## config.mk

```make
export PLATFORM = asap7
export DESIGN_NAME = blk_59eb98_flat
export DESIGN_NICKNAME = d
export VERILOG_FILES = /design/src/rtl/blk_59eb98_pkg.sv /design/src/rtl/blk_59eb98_if.sv /design/src/rtl/blk_59eb98_addsub.sv /design/src/rtl/blk_59eb98_shifter.sv /design/src/rtl/blk_59eb98_stage.sv /design/src/rtl/blk_59eb98.sv /design/src/flat_wrapper.sv
export SDC_FILE = /design/constraint.sdc
export NUM_CORES = 1
export LEC_CHECK = 0
export BUFFER_PORTS_ARGS = -buffer_cell BUFx3_ASAP7_75t_R
export CAP_MARGIN = 20
export CORE_MARGIN = 1
export CORE_UTILIZATION = 61
export CORNER = BC
export DETAILED_ROUTE_END_ITERATION = 10
export HOLD_SLACK_MARGIN = 2.0
export PLACE_DENSITY = 0.83
export SLEW_MARGIN = 20
export SYNTH_ARGS = -nofsm -noshare
export SYNTH_HDL_FRONTEND = slang
export SYNTH_SLANG_ARGS = --single-unit
export TNS_END_PERCENT = 1
```

## constraint.sdc

```tcl
# times in ps, capacitances in fF
create_clock -name clock -period 260 [get_ports clock]
set_input_delay 65 -clock clock [delete_from_list [all_inputs] [get_ports clock]]
set_output_delay 65 -clock clock [all_outputs]
set_load 0.5 [all_outputs]
```

## src/rtl/blk_59eb98_pkg.sv

```systemverilog
// Shared definitions for the signed divide-by-power-of-two pipeline.
package blk_59eb98_pkg;

  localparam logic MODE_TRUNCATE = 1'b0;
  localparam logic MODE_FLOOR    = 1'b1;

  // Width-independent part of the stage-1 payload; data fields are sized in the top.
  typedef struct packed {
    logic sticky;
    logic sign;
    logic mode;
    logic clamped;
  } s1_ctrl_t;

endpackage

```

## src/rtl/blk_59eb98_if.sv

```systemverilog
// Valid/ready stream bundle for the divider: request side and result side.
interface blk_59eb98_if #(
  parameter int unsigned WORD_WIDTH = 16,
  parameter int unsigned EXP_WIDTH  = 5
);

  logic                  input_valid;
  logic                  input_ready;
  logic [WORD_WIDTH-1:0] numerator;
  logic [EXP_WIDTH-1:0]  exponent_of_two;
  logic                  mode;

  logic                  output_valid;
  logic                  output_ready;
  logic [WORD_WIDTH-1:0] quotient;
  logic [WORD_WIDTH-1:0] remainder;
  logic                  exponent_clamped;

  modport slave (
    input  input_valid, numerator, exponent_of_two, mode, output_ready,
    output input_ready, output_valid, quotient, remainder, exponent_clamped
  );

  modport master (
    output input_valid, numerator, exponent_of_two, mode, output_ready,
    input  input_ready, output_valid, quotient, remainder, exponent_clamped
  );

endinterface

```

## src/rtl/blk_59eb98_addsub.sv

```systemverilog
// Binary adder/subtractor, wrapping modulo 2^WIDTH.
module blk_59eb98_addsub #(
  parameter int unsigned WIDTH = 16
) (
  input  logic [WIDTH-1:0] a_i,
  input  logic [WIDTH-1:0] b_i,
  input  logic             sub_i,
  output logic [WIDTH-1:0] sum_c_o
);

  assign sum_c_o = sub_i ? (a_i - b_i) : (a_i + b_i);

endmodule

```

## src/rtl/blk_59eb98_shifter.sv

```systemverilog
// Arithmetic right shift plus a mask selecting the bits shifted out.
module blk_59eb98_shifter #(
  parameter int unsigned WIDTH     = 16,
  parameter int unsigned SHAMT_W   = 5
) (
  input  logic [WIDTH-1:0]   data_i,
  input  logic [SHAMT_W-1:0] shamt_i,
  output logic [WIDTH-1:0]   quot_c_o,
  output logic [WIDTH-1:0]   mask_c_o
);

  assign quot_c_o = $signed(data_i) >>> shamt_i;
  assign mask_c_o = ~({WIDTH{1'b1}} << shamt_i);

endmodule

```

## src/rtl/blk_59eb98_stage.sv

```systemverilog
// One pipeline slot: valid bit plus payload, loaded on advance, cleared synchronously.
module blk_59eb98_stage #(
  parameter int unsigned DW = 8
) (
  input  logic          clk,
  input  logic          rst_n,
  input  logic          en_i,
  input  logic          valid_i,
  input  logic [DW-1:0] data_i,
  output logic          valid_o,
  output logic [DW-1:0] data_o
);

  logic          valid_q;
  logic [DW-1:0] data_q;

  always_ff @(posedge clk) begin
    if (!rst_n) begin
      valid_q <= 1'b0;
      data_q  <= '0;
    end else if (en_i) begin
      valid_q <= valid_i;
      data_q  <= data_i;
    end
  end

  assign valid_o = valid_q;
  assign data_o  = data_q;

endmodule

```

## src/rtl/blk_59eb98.sv

```systemverilog
// Two-stage signed divide by 2^N: stage 1 shifts, stage 2 applies the truncation correction.
module blk_59eb98
  import blk_59eb98_pkg::*;
#(
  parameter int unsigned WORD_WIDTH = 16,
  parameter int unsigned EXP_WIDTH  = 5
) (
  input  logic         clock,
  input  logic         clear_n,
  blk_59eb98_if.slave  bus
);

  typedef struct packed {
    logic [WORD_WIDTH-1:0] floor_q;
    logic [WORD_WIDTH-1:0] low;
    logic [WORD_WIDTH-1:0] pow2;
    s1_ctrl_t              ctrl;
  } s1_payload_t;

  typedef struct packed {
    logic                  clamped;
    logic [WORD_WIDTH-1:0] quot;
    logic [WORD_WIDTH-1:0] rem;
  } s2_payload_t;

  localparam int unsigned S1_W = $bits(s1_payload_t);
  localparam int unsigned S2_W = $bits(s2_payload_t);

  logic                  advance;
  logic                  clamped;
  logic [WORD_WIDTH-1:0] shift_quot;
  logic [WORD_WIDTH-1:0] shift_mask;
  s1_payload_t           s1_d;
  s1_payload_t           s1_q;
  logic                  s1_valid;
  logic [WORD_WIDTH-1:0] quot_inc;
  logic [WORD_WIDTH-1:0] rem_neg;
  s2_payload_t           s2_d;
  s2_payload_t           s2_q;
  logic                  s2_valid;

  // The whole pipeline moves together whenever the output slot is free or being drained.
  assign advance         = !s2_valid || bus.output_ready;
  assign bus.input_ready = advance;

  assign clamped = bus.exponent_of_two >= EXP_WIDTH'(WORD_WIDTH);

  blk_59eb98_shifter #(
    .WIDTH   (WORD_WIDTH),
    .SHAMT_W (EXP_WIDTH)
  ) u_shifter (
    .data_i   (bus.numerator),
    .shamt_i  (bus.exponent_of_two),
    .quot_c_o (shift_quot),
    .mask_c_o (shift_mask)
  );

  // Stage 1: floor quotient, shifted-out bits and the divisor for the later correction.
  always_comb begin
    s1_d              = '0;
    s1_d.ctrl.sign    = bus.numerator[WORD_WIDTH-1];
    s1_d.ctrl.mode    = bus.mode;
    s1_d.ctrl.clamped = clamped;
    s1_d.pow2         = WORD_WIDTH'(1) << bus.exponent_of_two;
    if (clamped) begin
      s1_d.floor_q = {WORD_WIDTH{bus.numerator[WORD_WIDTH-1]}};
      s1_d.low     = bus.numerator;
    end else begin
      s1_d.floor_q = shift_quot;
      s1_d.low     = bus.numerator & shift_mask;
    end
    s1_d.ctrl.sticky = |s1_d.low;
  end

  blk_59eb98_stage #(.DW(S1_W)) u_stage1 (
    .clk     (clock),
    .rst_n   (clear_n),
    .en_i    (advance),
    .valid_i (bus.input_valid),
    .data_i  (s1_d),
    .valid_o (s1_valid),
    .data_o  (s1_q)
  );

  blk_59eb98_addsub #(.WIDTH(WORD_WIDTH)) u_quot_inc (
    .a_i     (s1_q.floor_q),
    .b_i     (WORD_WIDTH'(1)),
    .sub_i   (1'b0),
    .sum_c_o (quot_inc)
  );

  // pow2 is zero for clamped exponents, so the clamped remainder stays the numerator.
  blk_59eb98_addsub #(.WIDTH(WORD_WIDTH)) u_rem_sub (
    .a_i     (s1_q.low),
    .b_i     (s1_q.pow2),
    .sub_i   (1'b1),
    .sum_c_o (rem_neg)
  );

  // Stage 2: round toward zero for inexact negative numerators in truncate mode.
  always_comb begin
    s2_d         = '0;
    s2_d.clamped = s1_q.ctrl.clamped;
    s2_d.quot    = s1_q.floor_q;
    s2_d.rem     = s1_q.low;
    if (s1_q.ctrl.mode == MODE_TRUNCATE && s1_q.ctrl.sign && s1_q.ctrl.sticky) begin
      s2_d.quot = quot_inc;
      s2_d.rem  = rem_neg;
    end
  end

  blk_59eb98_stage #(.DW(S2_W)) u_stage2 (
    .clk     (clock),
    .rst_n   (clear_n),
    .en_i    (advance),
    .valid_i (s1_valid),
    .data_i  (s2_d),
    .valid_o (s2_valid),
    .data_o  (s2_q)
  );

  assign bus.output_valid     = s2_valid;
  assign bus.quotient         = s2_q.quot;
  assign bus.remainder        = s2_q.rem;
  assign bus.exponent_clamped = s2_q.clamped;

endmodule

```

## src/flat_wrapper.sv

```systemverilog
// flat-port wrapper written by rule: the top's interface ports become plain ports
module blk_59eb98_flat import blk_59eb98_pkg::*;
#(
  parameter int unsigned WORD_WIDTH = 16,
  parameter int unsigned EXP_WIDTH  = 5
)
  (clock, clear_n, bus_input_valid, bus_numerator, bus_exponent_of_two, bus_mode, bus_output_ready, bus_input_ready, bus_output_valid, bus_quotient, bus_remainder, bus_exponent_clamped);
  blk_59eb98_if #(.WORD_WIDTH(WORD_WIDTH), .EXP_WIDTH(EXP_WIDTH)) bus_i ();
  input  logic clock;
  input  logic clear_n;
  input wire logic [$bits(bus_i.input_valid)-1:0] bus_input_valid;
  input wire logic [$bits(bus_i.numerator)-1:0] bus_numerator;
  input wire logic [$bits(bus_i.exponent_of_two)-1:0] bus_exponent_of_two;
  input wire logic [$bits(bus_i.mode)-1:0] bus_mode;
  input wire logic [$bits(bus_i.output_ready)-1:0] bus_output_ready;
  output wire logic [$bits(bus_i.input_ready)-1:0] bus_input_ready;
  output wire logic [$bits(bus_i.output_valid)-1:0] bus_output_valid;
  output wire logic [$bits(bus_i.quotient)-1:0] bus_quotient;
  output wire logic [$bits(bus_i.remainder)-1:0] bus_remainder;
  output wire logic [$bits(bus_i.exponent_clamped)-1:0] bus_exponent_clamped;
  assign bus_i.input_valid = bus_input_valid;
  assign bus_i.numerator = bus_numerator;
  assign bus_i.exponent_of_two = bus_exponent_of_two;
  assign bus_i.mode = bus_mode;
  assign bus_i.output_ready = bus_output_ready;
  assign bus_input_ready = bus_i.input_ready;
  assign bus_output_valid = bus_i.output_valid;
  assign bus_quotient = bus_i.quotient;
  assign bus_remainder = bus_i.remainder;
  assign bus_exponent_clamped = bus_i.exponent_clamped;
  blk_59eb98 #(.WORD_WIDTH(WORD_WIDTH), .EXP_WIDTH(EXP_WIDTH)) u_core (.clock(clock), .clear_n(clear_n), .bus(bus_i));
endmodule
```

======== Word level (Yosys, flattened, before mapping) ========
Index checks and enable logic that the tools add are counted.
cells by class
  add/sub/neg operators ................... 2
  $lt $le $gt $ge ......................... 1
  shift operators ......................... 3
  mux-type cells .......................... 2
  bitwise logic cells ..................... 3
  reduce and logical (&&, ||, !) cells .... 5
operators with widths
  operator                                                             count
  32-bit two-way mux                                                   2
  16-bit by 1-bit adder with 16-bit output, second input constant      1
  16-bit AND                                                           1
  16-bit inverter                                                      1
  16-bit OR reduction                                                  1
  1-bit by 5-bit left shift with 16-bit output, first input constant   1
  16-bit by 5-bit left shift with 16-bit output, first input constant  1
  16-bit by 5-bit >>> shifter with 16-bit output                       1
  16-bit subtractor                                                    1
  5-bit >= comparator, second input constant                           1
  1-bit logical AND                                                    2
  1-bit logical NOT                                                    1
  1-bit logical OR                                                     1
  1-bit inverter                                                       1
word-level totals
  flip-flop bits (word level) ............. 87
  word-level logic and storage cells ...... 20

======== Logic depth before layout (Yosys ltp) ========
Gate-level depths: netlist of the first run.
  depth after elaboration ................. 5
  mapped depth ............................ 9
  mapped depth without buffers ............ 9

======== By module ========
Synthesis of the first run repeated with hierarchy kept, for this count alone.
second synthesis, totals
  cell total of the unflattened synthesis .. 1075
  area total of the unflattened synthesis .. 123.843 um^2
modules (own cells, without submodules)
  module                              times used  cells each  area an instance (um^2)
  blk_59eb98_addsub                   2           155         19.304
  blk_59eb98_stage (u_core.u_stage1)  1           283         35.400
  blk_59eb98_stage (u_core.u_stage2)  1           181         22.103
  blk_59eb98_shifter                  1           148         14.507
  blk_59eb98                          1           153         13.224

======== Worst setup path before layout of the first run ========
No wires, ideal clock.
  kind .................................... input to register
  start point ............................. input bus_exponent_of_two[2]
  end point ............................... register u_core.u_stage1.data_q[3] (netlist: u_core.u_stage1.data_o[3])
  setup time .............................. 10.1 ps
  data arrival time ....................... 233.3 ps
  required time ........................... 249.9 ps
  setup slack ............................. 16.6 ps
  stages .................................. 8
  cell sequence ........................... BUFx6f OR3x1 BUFx6f OA21x2 OR4x1 OR4x1 OR4x1 OA211x2
on the way
  word-level cells in the longest chain between the ends .. 5
ends and longest elaborated chain
  what                                           RTL line                  RTL
  from (decl)                                    flat_wrapper.sv:13        input wire logic [$bits(bus_i.exponent_of_two)-1:0] bus_exponent_of_two;
  16-bit by 5-bit left shift with 16-bit output  blk_59eb98_shifter.sv:13  assign mask_c_o = ~({WIDTH{1'b1}} << shamt_i);
  16-bit inverter                                blk_59eb98_shifter.sv:13
  16-bit AND                                     blk_59eb98.sv:70          s1_d.low = bus.numerator & shift_mask;
  32-bit two-way mux *                           blk_59eb98.sv:65          if (clamped) begin
  16-bit OR reduction *                          blk_59eb98.sv:72          s1_d.ctrl.sticky = |s1_d.low;
  to (signal assigned)                           blk_59eb98_stage.sv:23    data_q <= data_i;
  to (decl)                                      blk_59eb98_stage.sv:15    logic [DW-1:0] data_q;
Every way passes the cells marked *; elsewhere a longest branch is shown, timed or not.
A chain may end at the register's enable or synchronous reset.

======== Worst setup path in the final report of the first run ========
  start point ............................. register u_core.u_stage1.data_q[4] (netlist: u_core.u_stage1.data_o[4])
  end point ............................... register u_core.u_stage2.data_q[10] (netlist: u_core.u_stage2.data_o[10])
on the way
  word-level cells in the longest chain between the ends .. 2
ends and longest elaborated chain
  what                  RTL line                 RTL
  16-bit subtractor     blk_59eb98_addsub.sv:11  assign sum_c_o = sub_i ? (a_i - b_i) : (a_i + b_i);
  32-bit two-way mux    blk_59eb98.sv:106        if (s1_q.ctrl.mode == MODE_TRUNCATE && s1_q.ctrl.sign && s1_q.ctrl.sticky) begin
  to (signal assigned)  blk_59eb98_stage.sv:23
  to (decl)             blk_59eb98_stage.sv:15
Every way passes these cells.

==> results of run 1 <==
==> final timing paths <==
check,startpoint,end
setup reg to reg,u_core.u_stage1.data_o[4],u_core.u_stage2.data_o[10]
setup / recovery,u_core.u_stage1.data_o[4],u_core.u_stage2.data_o[10]
hold / removal,bus_input_valid,u_core.u_stage1.valid_o
hold reg to reg,u_core.u_stage1.valid_o,u_core.u_stage2.valid_o
==> cell type report <==
class,instances,share of cell area [%]
clock buffer,14,1.58
clock inverter,2,0.146
tap,88,2.58
multi-input combinational,553,57.7
sequential,86,25.2
inverter,94,4.23
timing repair buffer,93,8.58
==> logic make-up after synthesis <==
group	synth area share, %
AO/OA/AOI/OAI	29.1
XOR/XNOR	5.01
adder cells (fa/ha/maj)	0.663
buffers and inverters	8.65
flip-flops	27.8
AND/OR/NAND/NOR	28.8
==> metal layers <==
metal  routed length, µm  vias up  GRT usage (%)
M1                     -     2793              -
M2                   708     3730           27.7
M3                   902      506           22.9
M4                   226       47           2.90
M5                    38        0           2.48
M6                     0        0              0
M7                     0        -              0
==> cell usage after synthesis, types with 18 or more instances <==
| cell | instances | area [µm²] |
|---|---|---|
| BUFx2 | 41 | 2.99 |
| INVx1 | 89 | 3.89 |
| XNOR2x2 | 18 | 2.89 |
| OA21x2 | 56 | 5.72 |
| OAI21x1 | 22 | 2.57 |
| AND3x1 | 28 | 2.45 |
| NAND2x1 | 58 | 5.07 |
| OR3x1 | 27 | 2.36 |
| AO21x1 | 56 | 4.90 |
| DFFHQNx1 | 86 | 25.1 |
| AND2x2 | 98 | 8.57 |
| NOR2x1 | 24 | 2.10 |
| OA211x2 | 58 | 6.77 |
==> power groups by stage <==
stage                     Clock, mW  Combinational, mW  Sequential [mW]
after detailed placement          0              0.379            0.576
after global placement            0              0.375            0.575
after global routing          0.335              0.397            0.559
after CTS                     0.321              0.380            0.558
final                         0.318              0.382            0.558
after floorplan                   0              0.309            0.575
==> stage by stage <==
stage | setup slack (ps) | instances | power, mW
3_5_place_dp | 9.46 | 914 | 0.955
6_report | 19.2 | 930 | 1.26
4_1_cts | 21.2 | 930 | 1.26
3_3_place_gp | 13.1 | 914 | 0.951
5_1_grt | 11.5 | 930 | 1.29
2_1_floorplan | 16.6 | 779 | 0.884
==> flip-flops by register name, summed over array words and instances (netlist names) <==
name                     count
u_core.u_stage2.data_o      33
u_core.u_stage2.valid_o      1
u_core.u_stage1.valid_o      1
u_core.u_stage1.data_o      51
==> worst max-delay path, cell delays in order (launching register included) <==
cell      delay [ps]
DFFHQNx1          41
INVx1             11
AND2x2            18
FAx1              22
AO21x1            20
AOI211x1          19
BUFx3             21
OR3x1             26
AND3x1            18
OA211x2           24
AOI211x1          10
==> impl_metrics.tcl, run 1 <==
set metrics [dict create \
    cts.sink_count 86 \
    synth.cell_area_um2 90.2 \
    wl_mm 1.88 \
    dieArea_um2 201 \
    fillCellCount 761 \
    ys_ff_latch 86 \
    ys_seq_area_share_pct 27.8 \
    cp-start-kind "flip-flop" \
    post_drt_wl_per_cell_um 2.02 \
    reg2reg_depth 10 \
    regArea_um2 25.1 \
    timing.slew.headroom_pct 65.7 \
    layout-drive-gt1-share_pct 45.0 \
    grt_pass1_wl_mm 3.00 \
    synth-main-ff-cell "DFFHQNx1" \
    cts_tree "done" \
    status "finished clean" \
    die_h_um 14.2 \
    p_leak_nw 68.1 \
    finalSetupViolCount 0 \
    grt_max_degree 67 \
    cts_max_level 3 \
    area.growth.synth_to_final_pct 10.3 \
    sw_frac_of_total_pct 30.0 \
    setup_tns_ps 0 \
    finalMaxSlewViolations 0 \
    pwr-share-comb_pct 30.4 \
    rows 44 \
    path_max_fanout 3 \
    power.switching_mw 0.378 \
    mostFrequentLayoutCells "AND2x2, INVx1, BUFx3, DFFHQNx1" \
    grt_pass1_vias 6320 \
    gr-total-overflow 0 \
    postSynthCellCount 779 \
    whs_ps 34.4 \
    postLayoutCellArea_um2 99.5 \
    vdd_drop_max_mv 3.67 \
    synth_async_sr_flop_share_pct 0 \
    antennaDiodeCount 0 \
    yosys_warnings 1 \
    cts_buffers 9 \
    ant_nets 0 \
    clock_tree.root_cell "BUFx4" \
    layout.nets 864 \
    fp.dieW_um 14.2 \
    final_common_cell "AND2x2" \
    cp.required_ps 298 \
    hold_class "primary input to flip-flop" \
    ios 61 \
    vias 7076 \
    max_freq_mhz 4150 \
    holdPathStages 2 \
    p_int_mw 0.881 \
    clk_path_buf_depth 2 \
    yosysUniqueCellTypes 42 \
    period_needed_ps 241 \
    synth.avg_cell_area_um2 0.116 \
    worst-setup-path-type "flip-flop to flip-flop" \
    via_per_inst 7.61 \
    multi_input_area_um2 57.4 \
    rsz0062_at_grt "false" \
    post_cts_resized 0 \
    io_buffer_count 60 \
    holdBufCountCts 0 \
    arrival_ps 279 \
    postCtsSetupRepairBufs 0 \
    drt-pass1-iter-count 4 \
    placed_area_um2 97.8 \
    start_util_pct 62.8 \
    clock_skew_ps 3.12 \
    cap_violations 0 \
    core_area_um2 144 \
    period_share_pct 92.6 \
    worst_pin_slew_ps 110 \
    dr.first_iter.drc_count 207 \
    path_clk_slew_ps 19 \
    clk_latency_ps 49 \
    end_kind "flip-flop" \
    hold_viol_final 0 \
    place.gp.congestion 0.565 \
    clkPwrFrac_pct 25.3 \
    p_per_area_mw_per_mm2 12600 \
    seq_power_share_pct 44.3 \
    grt_use_total_pct 11.6 \
    synth_fp_nets 806 \
    reg2reg_slack_ps 19 \
    post-dp-hpwl_mm 1.45 \
    utilization_pct 69.3 \
    drc 0 \
]
Note: power is estimated with default switching activity, not from simulation.
==> run 2, diff against run 1 <==
--- a/config.mk
+++ b/config.mk
@@ -13,6 +13,7 @@
 export DETAILED_ROUTE_END_ITERATION = 10
 export HOLD_SLACK_MARGIN = 2.0
 export PLACE_DENSITY = 0.83
+export REMOVE_ABC_BUFFERS = 1
 export SLEW_MARGIN = 20
 export SYNTH_ARGS = -nofsm -noshare
 export SYNTH_HDL_FRONTEND = slang
==> constraint.sdc (replaced) <==
# times in ps, capacitances in fF
create_clock -name clock -period 250 [get_ports clock]
set_input_delay 62.5 -clock clock [delete_from_list [all_inputs] [get_ports clock]]
set_output_delay 62.5 -clock clock [all_outputs]
set_load 0.5 [all_outputs]
==> run 2 against run 1 <==
  * Via count is 0.73% higher
  * Utilization is 0.81 points higher
  * Final area is 1.2% higher
  * First-iteration DRC count is 18% lower
  * Register-to-register slack worse by 7 ps
  * Setup slack worse by 10 ps
  * Sequential power is 3.8% higher
  * Combinational power is 5.8% higher
  * Clock skew is 1.5 ps higher
  * Power is 4.4% higher
  * Flip-flop and latch count stayed put
  * Global-route usage is 0.21 points higher
  * Highest routed layer unchanged
==> impl_metrics.tcl, run 2 (synthesized netlist as in run 1, its figures left out) <==
set metrics [dict create \
    cts_max_level 3 \
    hold_class "primary input to flip-flop" \
    clock_skew_ps 4.62 \
    grt_max_degree 56 \
    largest_register_ffs 51 \
    worst-setup-path-type "flip-flop to primary output" \
    timing.slew.headroom_pct 73.8 \
    mostFrequentLayoutCells "BUFx3, AND2x2, INVx1, DFFHQNx1" \
    place_worst_setup_slack_ps 0.811 \
    end_kind "primary output" \
    start_util_pct 62.8 \
    path_clk_slew_ps 19 \
    layout-drive-gt1-share_pct 45.9 \
    setup_tns_ps 0 \
    placed_area_um2 98.8 \
    clock_tree.root_cell "BUFx4" \
    post_drt_wl_per_cell_um 2.00 \
    total_power_mw 1.31 \
    hold_viol_final 0 \
    status "finished clean" \
    fillCellCount 768 \
    worst_pin_slew_ps 83.8 \
    multi_input_area_um2 57.4 \
    vdd_drop_max_mv 3.56 \
    postCtsSetupRepairBufs 0 \
    ant_nets 0 \
    cp.required_ps 188 \
    cp-start-kind "flip-flop" \
    regArea_um2 25.1 \
    cts_tree "done" \
    area.growth.synth_to_final_pct 11.6 \
    wl_mm 1.89 \
    fp.dieW_um 14.2 \
    finalSetupViolCount 0 \
    p_leak_nw 69.3 \
    grt_use_total_pct 11.8 \
    clk_latency_ps 51 \
    dieArea_um2 201 \
    arrival_ps 179 \
    final_common_cell "BUFx3" \
    cap_violations 0 \
    dr.first_iter.drc_count 169 \
    cts_buffers 9 \
    max_freq_mhz 4150 \
    ios 61 \
    period_needed_ps 241 \
    wl_m4_um 204 \
    core_area_um2 144 \
    rows 44 \
    rsz0062_at_grt "false" \
    cpPeakStageDelay_ps 51 \
    grt_pass1_wl_mm 3.05 \
    die_h_um 14.2 \
    holdBufCountCts 0 \
    post-dp-hpwl_mm 1.44 \
    utilization_pct 70.1 \
    path_max_fanout 25 \
    io_buffer_count 60 \
    p_per_area_mw_per_mm2 13000 \
    gr-total-overflow 0 \
    dpl.cell_count 926 \
    grt_pass1_vias 6615 \
    whs_ps 29.5 \
    clk_path_buf_depth 2 \
    layout.nets 878 \
    finalNonFillerCells 944 \
    vias 7128 \
    wl_m2_um 715 \
    finalMaxSlewViolations 0 \
    slowest_stage "DFFHQNx1" \
    cts.sink_count 86 \
    antennaDiodeCount 0 \
    postLayoutCellArea_um2 101 \
    setup_ws_ps 8.97 \
    period_share_pct 96.4 \
    place.gp.congestion 0.569 \
    path_cells "NOR2x2, INVx2, BUFx6f, BUFx3" \
    via_per_inst 7.55 \
    drc 0 \
    wl_m3_um 923 \
    post_cts_resized 0 \
    drt-pass1-iter-count 4 \
]
run 2: final cells by class:
type	instances	area share (%)
Multi-Input combinational cell	553	57.0
Clock buffer	14	1.56
Clock inverter	2	0.145
Timing Repair Buffer	107	9.64
Sequential cell	86	24.9
Tap cell	88	2.55
Inverter	94	4.18
run 2: final timing paths:
| check | from | end | cells past startpoint | slack [ps] |
|---|---|---|---|---|
| min | bus_input_valid | u_core.u_stage1.valid_o | 2 | 30 |
| min reg2reg | u_core.u_stage1.valid_o | u_core.u_stage2.valid_o | 1 | 39 |
| max | u_core.u_stage2.valid_o | bus_input_ready | 4 | 9 |
| max reg2reg | u_core.u_stage1.data_o[4] | u_core.u_stage2.data_o[10] | 10 | 12 |
run 2: power by group:
group	internal, mW	total, mW	switching [mW]
clock	0.151	0.330	0.180
sequential	0.554	0.579	0.0252
combinational	0.216	0.404	0.188
total	0.920	1.31	0.393
run 2: layer usage:
metal	up-vias	share of wire, %	GRT usage [%]
M1	2820	-	-
M2	3792	38	27.2
M3	470	49	23.7
M4	46	11	3.18
M5	0	2.2	2.90
M6	0	0	0
M7	-	0	0
run 2: critical path, delay by kind of cell, from the launching register on:
kind,cells,cell delay [ps]
AND/OR/NAND/NOR,1,20
buffers and inverters,3,52
flip-flops,1,51
==> run 3, diff against run 2 <==
--- a/config.mk
+++ b/config.mk
@@ -8,11 +8,12 @@
 export BUFFER_PORTS_ARGS = -buffer_cell BUFx3_ASAP7_75t_R
 export CAP_MARGIN = 20
 export CORE_MARGIN = 1
-export CORE_UTILIZATION = 61
+export CORE_UTILIZATION = 62
 export CORNER = BC
+export CTS_BUF_LIST = BUFx8_ASAP7_75t_R
 export DETAILED_ROUTE_END_ITERATION = 10
 export HOLD_SLACK_MARGIN = 2.0
-export PLACE_DENSITY = 0.83
+export PLACE_DENSITY = 0.84
 export REMOVE_ABC_BUFFERS = 1
 export SLEW_MARGIN = 20
 export SYNTH_ARGS = -nofsm -noshare
==> run 3 against run 2 <==
  * Sequential share of layout area about the same
  * Critical path depth stayed put
  * Count of clock-buffer cells in the layout fell by 4
  * Wire length fell by 0.11%
  * Via count up 0.86%
  * Die area fell by 1.4%
==> impl_metrics.tcl, run 3 (synthesized netlist as in run 1, its figures left out) <==
set metrics [dict create \
    clock_tree.root_cell "BUFx8" \
    cp-start-kind "flip-flop" \
    period_needed_ps 246 \
    status "finished clean" \
    finalSetupViolCount 0 \
    antennaDiodeCount 0 \
    worst_pin_slew_ps 118 \
    place_worst_setup_slack_ps 5.63 \
    post-dp-hpwl_mm 1.44 \
    placed_area_um2 98.4 \
    period_share_pct 98.3 \
    area.growth.synth_to_final_pct 11.7 \
    cp.required_ps 188 \
    grt_max_degree 54 \
    io_buffer_count 60 \
    mostFrequentLayoutCells "AND2x2, BUFx3, INVx1, DFFHQNx1" \
    cts_max_level 3 \
    clock_skew_ps 3.11 \
    p_int_mw 0.965 \
    dieArea_um2 198 \
    cap_violations 0 \
    ios 61 \
    dpl.cell_count 922 \
    core_area_um2 142 \
    gr-total-overflow 0 \
    end_kind "primary output" \
    arrival_ps 183 \
    total_power_mw 1.37 \
    drt-pass1-iter-count 3 \
    post_drt_wl_per_cell_um 2.00 \
    fp.dieW_um 14.1 \
    path_max_fanout 31 \
    timing.slew.headroom_pct 63.3 \
    place.gp.congestion 0.558 \
    layout-drive-gt1-share_pct 45.5 \
    wl_m2_um 687 \
    postLayoutCellArea_um2 101 \
    setup_ws_ps 4.29 \
    dr.first_iter.drc_count 280 \
    p_leak_nw 69.5 \
    grt_pass1_wl_mm 3.10 \
    sw_frac_of_total_pct 29.8 \
    finalMaxSlewViolations 0 \
    start_util_pct 63.3 \
    rsz0062_at_grt "false" \
    regArea_um2 25.1 \
    max_freq_mhz 4070 \
    clk_path_buf_depth 2 \
    via_per_inst 7.65 \
    clkPwrFrac_pct 28.4 \
    finalNonFillerCells 940 \
    vdd_drop_max_mv 3.88 \
    ant_nets 0 \
    clk_latency_ps 42 \
    final_common_cell "AND2x2" \
    layout.nets 874 \
    worst-setup-path-type "flip-flop to primary output" \
    power.switching_mw 0.409 \
    hold_class "primary input to flip-flop" \
    hold_viol_final 0 \
    cts_tree "done" \
    p_per_area_mw_per_mm2 13600 \
    vias 7189 \
    grt_use_total_pct 11.9 \
    whs_ps 38.5 \
    cts_buffers 9 \
    fillCellCount 735 \
    largest_register_ffs 51 \
    wl_mm 1.88 \
    rows 44 \
    die_h_um 14.1 \
    seq_power_share_pct 42.4 \
    wl_m4_um 230 \
    wl_m3_um 935 \
    multi_input_area_um2 57.4 \
    drc 0 \
    pwr-share-comb_pct 29.2 \
    cts.sink_count 86 \
    grt_pass1_vias 6605 \
    path_clk_slew_ps 15 \
]
[run 3: timing repair]
action,4_1_cts,5_1_grt
setup buffers,0,2
endpoints found under the hold margin,0,0
hold buffers,0,0
setup endpoints to repair,1,1
pin swaps,1,1
gates resized for setup,0,0
[run 3: path summary, 6_finish.rpt]
check	start	to	slack, ps	depth (start not counted)
max	u_core.u_stage2.valid_o	bus_input_ready	4	4
min	bus_input_valid	u_core.u_stage1.valid_o	39	2
max reg2reg	u_core.u_stage1.data_o[4]	u_core.u_stage2.data_o[14]	13	9
min reg2reg	u_core.u_stage1.valid_o	u_core.u_stage2.valid_o	39	1
[run 3: critical path: stages, from the launching register on]
cell and delay (ps):
DFFHQNx1 49, NOR2x2 22, INVx2 15, BUFx6f 22, BUFx3 19
[run 3: per-stage QoR]
| stage | setup TNS (ps) | utilization (%) |
|---|---|---|
| after detailed placement | 0 | 69.1 |
| after floorplan | -22926 | - |
| after global placement | 0 | 69.1 |
| after global routing | 0 | 70.8 |
| after CTS | 0 | 70.7 |
| final | 0 | 70.8 |
[run 3: layout make-up]
type	count	area share [%]
Clock buffer	10	1.74
Clock inverter	6	0.448
Inverter	94	4.18
Multi-Input combinational cell	553	56.9
Sequential cell	86	24.9
Tap cell	88	2.55
Timing Repair Buffer	103	9.28
[run 3: power by group through the flow]
stage | Clock (mW) | Sequential [mW] | Combinational [mW]
floorplan | 0 | 0.599 | 0.297
global placement | 0 | 0.598 | 0.394
detailed placement | 0 | 0.599 | 0.397
CTS | 0.394 | 0.583 | 0.399
global route | 0.409 | 0.584 | 0.417
finish | 0.390 | 0.583 | 0.402
[run 3: per-layer routing]
layer | track usage [%] | share of wire, %
M2 | 27.7 | 36
M3 | 24.1 | 50
M4 | 3.74 | 12
M5 | 1.99 | 1.6
M6 | 0 | 0
M7 | 0 | 0
